$ cat src/rtl/mem_read_arbiter_if.sv
// Burst read channel bundle (address phase + data beats) shared by the
// requester ports and the memory port of mem_read_arbiter.
interface mem_read_arbiter_if #(
   parameter int ADDR_WIDTH = 32,
   parameter int DATA_WIDTH = 32
);
   logic [ADDR_WIDTH-1:0] araddr;
   logic                  arvalid;
   logic                  arready;
   logic [DATA_WIDTH-1:0] rdata;
   logic                  rvalid;
   logic                  rlast;
   logic                  rready;

   modport master (
      output araddr, arvalid, rready,
      input  arready, rdata, rvalid, rlast
   );

   modport slave (
      input  araddr, arvalid, rready,
      output arready, rdata, rvalid, rlast
   );
endinterface

$ cat src/rtl/mem_read_arbiter.sv
// Two-requester arbiter serialising whole line-refill bursts onto one memory read channel.
// Define ARB_ROUND_ROBIN_EN for round-robin ties; otherwise requester 1 (dcache) wins ties.
//
// state | meaning
// IDLE  | no burst owned; sample requests, latch winner address
// ADDR  | address presented to memory until m.arready
// DATA  | beats steered to the granted requester until the rlast handshake
module mem_read_arbiter #(
   parameter int ADDR_WIDTH     = 32,
   parameter int DATA_WIDTH     = 32,
   parameter int BEAT_CNT_WIDTH = 5
) (
   input  logic                      clk,
   input  logic                      rst,
   mem_read_arbiter_if.slave         s0,
   mem_read_arbiter_if.slave         s1,
   mem_read_arbiter_if.master        m,
   output logic                      busy,
   output logic                      grant_id,
   output logic [BEAT_CNT_WIDTH-1:0] beat_cnt
);

   typedef enum logic [1:0] {
      ST_IDLE = 2'd0,
      ST_ADDR = 2'd1,
      ST_DATA = 2'd2
   } state_t;

   state_t                    state_r, state_nxt;
   logic [ADDR_WIDTH-1:0]     addr_r, addr_nxt;
   logic                      grant_r, grant_nxt;
   logic [BEAT_CNT_WIDTH-1:0] cnt_r, cnt_nxt;
   logic                      any_req;
   logic                      win_id;
   logic                      sel_rready;

   assign any_req = s0.arvalid | s1.arvalid;

`ifdef ARB_ROUND_ROBIN_EN
   logic last_grant_r;

   always_comb begin
      if (s0.arvalid && s1.arvalid) begin
         win_id = ~last_grant_r;
      end else begin
         win_id = s1.arvalid;
      end
   end

   always_ff @(posedge clk) begin
      if (rst) begin
         last_grant_r <= 1'b1;
      end else if (state_r == ST_IDLE && any_req) begin
         last_grant_r <= win_id;
      end
   end
`else
   // A lone s0 request yields 0; any s1 request (alone or tied) yields 1.
   assign win_id = s1.arvalid;
`endif

   always_ff @(posedge clk) begin
      if (rst) begin
         state_r <= ST_IDLE;
         addr_r  <= '0;
         grant_r <= 1'b0;
         cnt_r   <= '0;
      end else begin
         state_r <= state_nxt;
         addr_r  <= addr_nxt;
         grant_r <= grant_nxt;
         cnt_r   <= cnt_nxt;
      end
   end

   always_comb begin
      state_nxt  = state_r;
      addr_nxt   = addr_r;
      grant_nxt  = grant_r;
      cnt_nxt    = cnt_r;
      sel_rready = 1'b0;

      m.araddr   = '0;
      m.arvalid  = 1'b0;
      m.rready   = 1'b0;
      s0.arready = 1'b0;
      s1.arready = 1'b0;
      s0.rdata   = '0;
      s1.rdata   = '0;
      s0.rvalid  = 1'b0;
      s1.rvalid  = 1'b0;
      s0.rlast   = 1'b0;
      s1.rlast   = 1'b0;

      case (state_r)
         ST_IDLE: begin
            cnt_nxt = '0;
            if (any_req) begin
               state_nxt = ST_ADDR;
               grant_nxt = win_id;
               addr_nxt  = win_id ? s1.araddr : s0.araddr;
            end
         end

         ST_ADDR: begin
            // The request is committed: a requester dropping arvalid does not abort it.
            m.arvalid = 1'b1;
            m.araddr  = addr_r;
            if (grant_r) begin
               s1.arready = m.arready;
            end else begin
               s0.arready = m.arready;
            end
            if (m.arready) begin
               state_nxt = ST_DATA;
            end
         end

         ST_DATA: begin
            if (grant_r) begin
               s1.rdata   = m.rdata;
               s1.rvalid  = m.rvalid;
               s1.rlast   = m.rlast;
               sel_rready = s1.rready;
            end else begin
               s0.rdata   = m.rdata;
               s0.rvalid  = m.rvalid;
               s0.rlast   = m.rlast;
               sel_rready = s0.rready;
            end
            m.rready = sel_rready;
            if (m.rvalid && sel_rready) begin
               if (cnt_r != {BEAT_CNT_WIDTH{1'b1}}) begin
                  cnt_nxt = cnt_r + 1'b1;
               end
               if (m.rlast) begin
                  state_nxt = ST_IDLE;
               end
            end
         end

         default: begin
            state_nxt = ST_IDLE;
         end
      endcase
   end

   assign busy     = (state_r != ST_IDLE);
   assign grant_id = busy & grant_r;
   assign beat_cnt = cnt_r;

endmodule
$ cat src/flat_wrapper.sv
// flat-port wrapper written by rule: the top's interface ports become plain ports
module mem_read_arbiter_flat 
#(
   parameter int ADDR_WIDTH     = 32,
   parameter int DATA_WIDTH     = 32,
   parameter int BEAT_CNT_WIDTH = 5
)
  (clk, rst, busy, grant_id, beat_cnt, s0_araddr, s0_arvalid, s0_rready, s0_arready, s0_rdata, s0_rvalid, s0_rlast, s1_araddr, s1_arvalid, s1_rready, s1_arready, s1_rdata, s1_rvalid, s1_rlast, m_araddr, m_arvalid, m_rready, m_arready, m_rdata, m_rvalid, m_rlast);
  mem_read_arbiter_if #(.ADDR_WIDTH(ADDR_WIDTH), .DATA_WIDTH(DATA_WIDTH)) s0_i ();
  mem_read_arbiter_if #(.ADDR_WIDTH(ADDR_WIDTH), .DATA_WIDTH(DATA_WIDTH)) s1_i ();
  mem_read_arbiter_if #(.ADDR_WIDTH(ADDR_WIDTH), .DATA_WIDTH(DATA_WIDTH)) m_i ();
  input  logic clk;
  input  logic rst;
  output logic busy;
  output logic grant_id;
  output logic [BEAT_CNT_WIDTH-1:0] beat_cnt;
  input wire logic [$bits(s0_i.araddr)-1:0] s0_araddr;
  input wire logic [$bits(s0_i.arvalid)-1:0] s0_arvalid;
  input wire logic [$bits(s0_i.rready)-1:0] s0_rready;
  output wire logic [$bits(s0_i.arready)-1:0] s0_arready;
  output wire logic [$bits(s0_i.rdata)-1:0] s0_rdata;
  output wire logic [$bits(s0_i.rvalid)-1:0] s0_rvalid;
  output wire logic [$bits(s0_i.rlast)-1:0] s0_rlast;
  input wire logic [$bits(s1_i.araddr)-1:0] s1_araddr;
  input wire logic [$bits(s1_i.arvalid)-1:0] s1_arvalid;
  input wire logic [$bits(s1_i.rready)-1:0] s1_rready;
  output wire logic [$bits(s1_i.arready)-1:0] s1_arready;
  output wire logic [$bits(s1_i.rdata)-1:0] s1_rdata;
  output wire logic [$bits(s1_i.rvalid)-1:0] s1_rvalid;
  output wire logic [$bits(s1_i.rlast)-1:0] s1_rlast;
  output wire logic [$bits(m_i.araddr)-1:0] m_araddr;
  output wire logic [$bits(m_i.arvalid)-1:0] m_arvalid;
  output wire logic [$bits(m_i.rready)-1:0] m_rready;
  input wire logic [$bits(m_i.arready)-1:0] m_arready;
  input wire logic [$bits(m_i.rdata)-1:0] m_rdata;
  input wire logic [$bits(m_i.rvalid)-1:0] m_rvalid;
  input wire logic [$bits(m_i.rlast)-1:0] m_rlast;
  assign s0_i.araddr = s0_araddr;
  assign s0_i.arvalid = s0_arvalid;
  assign s0_i.rready = s0_rready;
  assign s0_arready = s0_i.arready;
  assign s0_rdata = s0_i.rdata;
  assign s0_rvalid = s0_i.rvalid;
  assign s0_rlast = s0_i.rlast;
  assign s1_i.araddr = s1_araddr;
  assign s1_i.arvalid = s1_arvalid;
  assign s1_i.rready = s1_rready;
  assign s1_arready = s1_i.arready;
  assign s1_rdata = s1_i.rdata;
  assign s1_rvalid = s1_i.rvalid;
  assign s1_rlast = s1_i.rlast;
  assign m_araddr = m_i.araddr;
  assign m_arvalid = m_i.arvalid;
  assign m_rready = m_i.rready;
  assign m_i.arready = m_arready;
  assign m_i.rdata = m_rdata;
  assign m_i.rvalid = m_rvalid;
  assign m_i.rlast = m_rlast;
  mem_read_arbiter #(.ADDR_WIDTH(ADDR_WIDTH), .DATA_WIDTH(DATA_WIDTH), .BEAT_CNT_WIDTH(BEAT_CNT_WIDTH)) u_core (.clk(clk), .rst(rst), .s0(s0_i), .s1(s1_i), .m(m_i), .busy(busy), .grant_id(grant_id), .beat_cnt(beat_cnt));
endmodule
$ cat config.mk
export PLATFORM = asap7
export DESIGN_NAME = mem_read_arbiter_flat
export DESIGN_NICKNAME = d
export VERILOG_FILES = /design/src/rtl/mem_read_arbiter_if.sv /design/src/rtl/mem_read_arbiter.sv /design/src/flat_wrapper.sv
export SDC_FILE = /design/constraint.sdc
export NUM_CORES = 1
export LEC_CHECK = 0
export ABC_AREA = 0
export BUFFER_PORTS_ARGS = -buffer_cell BUFx2_ASAP7_75t_R
export CAP_MARGIN = 20
export CORE_AREA = 1 1 10.8 11
export CORNER = TC
export CTS_CLUSTER_DIAMETER = 25
export DETAILED_ROUTE_END_ITERATION = 7
export DIE_AREA = 0 0 11.8 12
export HOLD_SLACK_MARGIN = 6.0
export PLACE_DENSITY = 0.82
export SLEW_MARGIN = 10
export SYNTH_ARGS = -nofsm -noshare
export SYNTH_HDL_FRONTEND = slang
export SYNTH_SLANG_ARGS = --single-unit
export TNS_END_PERCENT = 10
$ cat constraint.sdc
# times in ps, capacitances in fF
create_clock -name clk -period 290 [get_ports clk]
set_clock_uncertainty 5 [all_clocks]
set_input_delay 29 -clock clk [delete_from_list [all_inputs] [get_ports clk]]
set_output_delay 29 -clock clk [all_outputs]
set_load 0.5 [all_outputs]
* Word-level counts from Yosys, hierarchy flattened
Cells that the tools add are included. W data, S select, Z words.
Operators by class: muxes and demuxes 30, equal/unequal tests 8, add/subtract/negate cells 1, reductions and logical operators 7, bitwise operators 2
Operators by type and width (number):
- $mux W32 | 6
- $mux W1 | 16
- $mux W5 | 2
- $pmux W5 S2 | 1
- $mux W2 | 4
- $ne A2 B1 Y1 const B | 3
- $pmux W2 S3 | 1
- $add A5 B1 Y5 const B | 1
- $ne A5 B5 Y1 const B | 1
- $ne A2 B2 Y1 const B | 2
- $reduce_and A4 Y1 | 1
- $reduce_bool A2 Y1 | 2
- $reduce_and A3 Y1 | 1
- $eq A2 B1 Y1 const B | 1
- $eq A2 B2 Y1 const B | 1
- $logic_not A2 Y1 | 1
- $reduce_and A2 Y1 | 1
- $and A1 B1 Y1 | 1
- $logic_and A1 B1 Y1 | 1
- $or A1 B1 Y1 | 1
Storage, ports and cells: bits in registers 40, logic and storage cells 52, output and inout port bits 111, bits of input ports 105

* Depth between registers and ports, before layout
Gate-level depths: netlist of run 1.
depth in word-level cells 5, depth in mapped cells 6

* Worst setup path before layout of run 1
No wires, ideal clock.
kind register to register, start point register u_core.cnt_r[2], in the netlist u_core.beat_cnt[2], end point register u_core.cnt_r[1], in the netlist u_core.beat_cnt[1], library setup time 20.4 ps, stages on the path, launching flop included 6, arrival 221.9 ps, period minus slack after synthesis 247.4 ps, path slack 42.6 ps, buffers on the path 0, required time 264.6 ps, cells stage by stage DFFHQNx1 -> OR4x1 -> OR4x2 -> OA21x2 -> NAND2x1 -> AO33x2
On the way: word-level cells in the longest chain between the ends 3
Ends and longest elaborated chain:
- start, declared | RTL line mem_read_arbiter.sv:32 | logic [BEAT_CNT_WIDTH-1:0] cnt_r, cnt_nxt;
- start signal, assigned | RTL line mem_read_arbiter.sv:72 | cnt_r <= cnt_nxt;
- $ne A5 B5 Y1 | RTL line mem_read_arbiter.sv:133 | if (cnt_r != {BEAT_CNT_WIDTH{1'b1}}) begin
- $ne A2 B1 Y1 (no line)
- $reduce_and A3 Y1 (no line)
Every way passes these cells. A chain may end at the register's enable or synchronous reset.

* Worst setup path in the final report of run 1
start point register u_core.state_r[0], end point output port s0_rdata[29]
On the way: word-level cells in the longest chain between the ends 2
Ends and longest elaborated chain:
- start, declared | RTL line mem_read_arbiter.sv:29 | state_t state_r, state_nxt;
- start signal, assigned | RTL line mem_read_arbiter.sv:69 | state_r <= state_nxt;
- $eq A2 B2 Y1 | RTL line mem_read_arbiter.sv:95 | case (state_r)
- $mux W32 | RTL line mem_read_arbiter.sv:95
- end, declared | RTL line flat_wrapper.sv:21 | output wire logic [$bits(s0_i.rdata)-1:0] s0_rdata;
Every way passes these cells.

==> metrics.csv, run 1 <==
stage;metric;value;unit
outcome;status;complete, no violations;
yosys;synth_seq_cells;40;
layout;fill_cells;450;
yosys;synth.most_common_cell;AND3x1;
worst_setup_path;path_cells;BUFx3 -> AND2x4 -> BUFx10 -> AND3x1 -> BUFx2;
route;routed_wirelength;1368;um
yosys;synth_area_leaders;DFFHQNx1, AND3x1, AOI211x1, OA211x2, NAND2x1;
yosys;yosysTopAreaCell;DFFHQNx1;
route;wl_m3;604;um
route;drt_iter0_drc;69;
route;viasPerCell;6.446;
worst_setup_path;cp-start-kind;flip-flop;
worst_setup_path;critical_path_buf_inv_count;3;
floorplan;fp.dieW;11.80;um
timing;rsz0062_at_grt;true;
route;drtPass1Iterations;4;
route;routedWlPerCell;1.983;um
timing;setup_tns;0;ps
floorplan;die_h;12;um
timing;hold_violations;0;
power;power_density;7443;nW/um^2
yosys;ys_types;25;
worst_setup_path;crit_fanout;32;
floorplan;core;95.00;um^2
route;ant_nets;0;
clocking;cts_made_buffers;5;
layout;diodes;0;
place;portBuffers;215;
floorplan;dieArea;141.6;um^2
worst_setup_path;critPathArrivalTime;255;ps
power;leakagePower;59.44;nW
timing;fmaxAchievable;3465;MHz
clocking;cts_tree;done;
worst_setup_path;crit_slowest_cell;DFFHQNx1;
floorplan;pin_count;216;
layout;post-route-util;67.34;%
timing;setup-violations-final;0;
place;place_congestion;0.5748;
global_route;gr-total-overflow;0;
yosys;synth-async-reset-ratio;0;%
floorplan;row_count;36;
place;dp_hpwl;956.9;um
global_route;track_usage;10.78;%
worst_setup_path;cpPeakStageDelay;67;ps
global_route;grt_pass1_vias;4280;
yosys;syn_nets;464;
route;wl_m2;437;um
floorplan;start_util;43.80;%
timing;slew_viol_final;0;
layout;layout.nets;722;
yosys;syn_inst;359;
worst_setup_path;critPathRequiredTime;256;ps
global_route;grt_max_degree;65;
yosys;syn_area_per_cell;0.1159;um^2
route;dr_total_vias;4448;
worst_setup_path;crit_family;buffers and inverters;
clocking;clkSinkCount;40;
worst_setup_path;cp-end-kind;output pin;
timing;worstMarginPinSlew;126.4;ps
timing;max-slew-margin-rel;60.49;%
clocking;clkTransAtPathRegs;41;ps
timing;whs;6.788;ps
yosys;synth_common_cells;AND3x1, INVx1, DFFHQNx1;
timing;setup_ws;1.412;ps
clocking;root_buffer;BUFx2;
timing;finalCritPeriodShare;99.51;%
clocking;max-clock-path-buffers;2;
layout;syn_to_final_growth;53.75;%
worst_setup_path;critical_path_class;flip-flop to output pin;
layout;drive_above_1_share;56.31;%
power;power;476.2;uW
yosys;synth_top_area_share;28.03;%
clocking;cts_max_level;2;
route;drc_errors;0;
global_route;grt_pass1_wl;2040;um
yosys;syn_area;41.61;um^2
yosys;synth_top_flop_cell;DFFHQNx1;
place;dp_slack;27.58;ps
yosys;ys_seq_area_share;28.03;%
route;m4WireLength;271;um
hold_path;hp-class;primary input to flip-flop;
run;maxCapViolations;0;
timing;period_minus_slack;288.6;ps
power;ir_drop;0.002522;V
yosys;synth_warnings;1;
clocking;worstSkewPairLatency;55;ps
## worst register-to-register path: stages, from the launching register on
cell,delay [ps]
DFFHQNx1,63
BUFx3,24
BUFx3,18
AND2x2,34
OAI21x1,44
BUFx3,46
AOI211x1,20
## report_power, final
group / switching (mW) / total, mW / internal (mW)
registers: 0.0149 / 0.202 / 0.187
logic: 0.0900 / 0.181 / 0.0914
clock network: 0.0556 / 0.0924 / 0.0368
total: 0.161 / 0.476 / 0.316
## sequential cells by signal (all words and copies together), names as in the netlist
signal	cells
u_core.beat_cnt	5
u_core.addr_r	32
u_core.state_r	2
u_core.grant_r	1
## repair_timing
action                                  in CTS  in global routing
pin swaps                                    0                  1
resized for setup                            7                  4
cloned                                       1                  5
endpoints found under the setup margin      98                122
setup buffers                                4                  4
hold buffers                                43                  3
endpoints found under the hold margin       25                  3
## layer usage
layer,track usage [%],vias to the layer above,part of all wire (%)
M7,0,-,0
M6,0,0,0
M5,3.253,0,3.9
M4,7.265,61,20
M3,20.58,394,44
M2,21.99,2239,32
M1,-,1754,-
## path summary, 6_finish.rpt
path              cells after the start                 to              start  slack (ps)
setup reg to reg                      6  u_core.addr_r[28]  u_core.state_r[1]          18
setup / recovery                      5       s0_rdata[29]  u_core.state_r[0]           1
hold / removal                        4  u_core.addr_r[15]      s0_araddr[15]           7
hold reg to reg                       1  u_core.addr_r[30]  u_core.addr_r[30]          54
## cell families (layout without fill, tap and decap cells)
logic type | Yosys count | in the layout | synth area share (%)
buf+inv | 79 | 336 | 11.00
flops | 40 | 40 | 28.03
compound gates | 82 | 83 | 27.26
simple gates | 158 | 159 | 33.71
## final cells by class
cell class | count | area (um^2) | area share (%)
clock buffers | 7 | 0.6415 | 1.003
clock inverters | 1 | 0.07290 | 0.1139
inverters | 44 | 1.939 | 3.031
multi-input cells | 242 | 25.62 | 40.04
flip-flops and latches | 40 | 11.68 | 18.25
well taps | 72 | 2.100 | 3.282
repair buffers | 284 | 21.93 | 34.28
## metrics by stage
step	cell area (um^2)	cells
6_report	63.98	690
5_1_grt	63.98	690
4_1_cts	62.61	678
3_5_place_dp	58.06	622
3_3_place_gp	58.06	622
2_1_floorplan	41.61	359
## placed cells by master (no fill, tap or decap), types with 2 or more instances in the layout
cell type | synthesis | layout
BUFx8 | 0 | 2
DFFHQNx1 | 40 | 39
NOR2x1 | 35 | 35
NAND2x1 | 36 | 35
INVx1 | 43 | 43
AO21x1 | 4 | 4
AND3x1 | 72 | 72
BUFx6f | 1 | 4
BUFx3 | 1 | 15
AND5x1 | 2 | 2
OA211x2 | 33 | 33
OA21x2 | 6 | 7
BUFx2 | 33 | 266
AND2x2 | 7 | 8
AOI21x1 | 3 | 3
BUFx10 | 0 | 3
AOI211x1 | 33 | 33
Power figures use the tool's default switching activity.
==> run 2, diff against run 1 <==
- REMOVE_ABC_BUFFERS: unset -> 1
- SETUP_SLACK_MARGIN: unset -> 15.0
==> metrics.csv, run 2 (synthesis gave the netlist of run 1 again) <==
stage;metric;value;unit;change
outcome;status;complete, no violations;;unchanged
power;power;471.7;uW;was 476.2 uW
worst_setup_path;cp-endpoint;m_araddr[5];;was s0_rdata[29]
route;ant_nets;0;;unchanged
timing;slew_viol_final;0;;unchanged
layout;layout_commonest_cell;BUFx2;;unchanged
place;placed_cells;620;;was 622
global_route;gr-total-overflow;0;;unchanged
power;leakagePower;58.34;nW;was 59.44 nW
layout;diodes;0;;unchanged
clocking;clkSinkCount;40;;unchanged
timing;finalCritPeriodShare;96.59;%;was 99.51%
clocking;cts_tree;done;;unchanged
route;m4WireLength;226;um;was 271 um
global_route;grt_pass1_vias;4087;;was 4280
place;dp_hpwl;948.4;um;was 956.9 um
timing;fmaxAchievable;3570;MHz;was 3465 MHz
route;routed_wirelength;1343;um;was 1368 um
layout;top_register;u_core.addr_r;;unchanged
worst_setup_path;rrSetupSlack;26;ps;was 18 ps
layout;syn_to_final_growth;53.08;%;was 53.75%
worst_setup_path;cp-start-kind;flip-flop;;unchanged
worst_setup_path;crit_fanout;14;;was 32
layout;finalNonFillerCells;690;;unchanged
global_route;grt_pass1_wl;1971;um;was 2040 um
route;dr_total_vias;4419;;was 4448
route;routedWlPerCell;1.946;um;was 1.983 um
floorplan;row_count;36;;unchanged
timing;max-slew-margin-rel;58.73;%;was 60.49%
clocking;clkTransAtPathRegs;40;ps;was 41 ps
timing;hold_violations;0;;unchanged
layout;drive_above_1_share;56.47;%;was 56.31%
layout;final-seq-area;11.68;um^2;unchanged
worst_setup_path;ff2ff_path_depth;5;;was 6
timing;worstMarginPinSlew;132.1;ps;was 126.4 ps
route;wl_m3;611;um;was 604 um
global_route;grt_max_degree;70;;was 65
route;wl_m2;440;um;was 437 um
layout;multi_input_area;25.53;um^2;was 25.62 um^2
floorplan;start_util;43.80;%;unchanged
route;drt_iter0_drc;131;;was 69
clocking;worstSkewPairLatency;54;ps;was 55 ps
place;portBuffers;215;;unchanged
floorplan;die_h;12;um;unchanged
clocking;root_buffer;BUFx2;;unchanged
worst_setup_path;crit_slowest_cell;DFFHQNx1;;unchanged
global_route;track_usage;10.43;%;was 10.78%
floorplan;dieArea;141.6;um^2;unchanged
worst_setup_path;cp-end-kind;output pin;;unchanged
clocking;cts_max_level;2;;unchanged
route;viasPerCell;6.404;;was 6.446
worst_setup_path;critPathRequiredTime;256;ps;about the same
power;power_density;7405;nW/um^2;was 7443 nW/um^2
layout;fill_cells;466;;was 450
worst_setup_path;path_cells;INVx1 -> NAND2x2 -> BUFx6f -> NOR2x1 -> BUFx2;;was BUFx3 -> AND2x4 -> BUFx10 -> AND3x1 -> BUFx2
layout;largest_reg_flops;32;;unchanged
place;place_congestion;0.5479;;was 0.5748
floorplan;fp.dieW;11.80;um;unchanged
worst_setup_path;r2r-end;u_core.addr_r[20];;was u_core.addr_r[28]
route;drtPass1Iterations;3;;was 4
worst_setup_path;critPathArrivalTime;246;ps;was 255 ps
run;maxCapViolations;0;;unchanged
timing;rsz0062_at_grt;true;;unchanged
layout;layout_common_cells;BUFx2, AND3x1, INVx1;;unchanged
floorplan;pin_count;216;;unchanged
worst_setup_path;cpPeakStageDelay;70;ps;was 67 ps
route;drc_errors;0;;unchanged
floorplan;core;95.00;um^2;unchanged
timing;whs;6.230;ps;was 6.788 ps
worst_setup_path;rr_startpoint;u_core.state_r[1];;unchanged
worst_setup_path;critPathLaunch;u_core.state_r[0];;unchanged
timing;setup-violations-final;0;;unchanged
clocking;cts_made_buffers;5;;unchanged
hold_path;hp-class;primary input to flip-flop;;unchanged
layout;layout.nets;722;;unchanged
timing;period_minus_slack;280.1;ps;was 288.6 ps
power;ir_drop;0.002625;V;was 0.002522 V
clocking;max-clock-path-buffers;2;;unchanged
worst_setup_path;critical_path_class;flip-flop to output pin;;unchanged
## run 2: layer usage
layer  vias up  track usage (%)  share of wire, %
M1        1753                -                 -
M2        2227            21.32                33
M3         360            19.90                45
M4          79            6.693                17
M5           0            3.482               4.8
M6           0                0                 0
M7           -                0                 0
## run 2: cell type report
| type | count | share of cell area [%] |
|---|---|---|
| multi-input cells | 241 | 40.08 |
| repair buffers | 285 | 34.10 |
| flip-flops and latches | 40 | 18.33 |
| well taps | 72 | 3.296 |
| inverters | 44 | 3.067 |
| clock buffers | 7 | 1.007 |
| clock inverters | 1 | 0.1144 |
## run 2: worst max-delay path: cells and delay by family, from the launching register on
| kind | cells | cell delay [ps] |
|---|---|---|
| buffers and inverters | 3 | 77 |
| flip-flops | 1 | 70 |
| AND/OR/NAND/NOR | 2 | 41 |
## run 2: how the worst min path moves through the flow
stage,startpoint,end,slack (ps),cells after the start
CTS,s1_araddr[26],u_core.addr_r[26],6,4
global placement,u_core.addr_r[13],u_core.addr_r[13],55,1
global route,s1_araddr[3],u_core.addr_r[3],6,4
finish,s1_araddr[3],u_core.addr_r[3],6,4
detailed placement,u_core.addr_r[25],u_core.addr_r[25],55,1
floorplan,rst,u_core.grant_r,19,1
## run 2: what timing repair did
item | CTS | global route
gates cloned | 1 | 2
endpoints found under the setup margin | 104 | 133
hold endpoints to repair | 22 | 10
resized for setup | 13 | 6
pin swaps | 0 | 0
setup buffers | 4 | 0
hold buffers | 39 | 16
## run 2: power breakdown
part	switching [mW]	leakage, nW	internal [mW]
clock network	0.0548	0.793	0.0368
registers	0.0147	9.09	0.187
logic	0.0893	48.5	0.0888
total	0.159	58.3	0.313
## run 2: through the flow
stage                     instance area, um^2  utilization (%)  setup WS (ps)  TNS, ps
final                                   63.70            67.05          9.900        0
after global routing                    63.70            67.05          1.263        0
after CTS                               62.07            65.33          11.16        0
after detailed placement                57.71            60.74          25.93        0
after global placement                  57.71            60.74          29.77        0
after floorplan                         38.97                -         -119.1    -1702
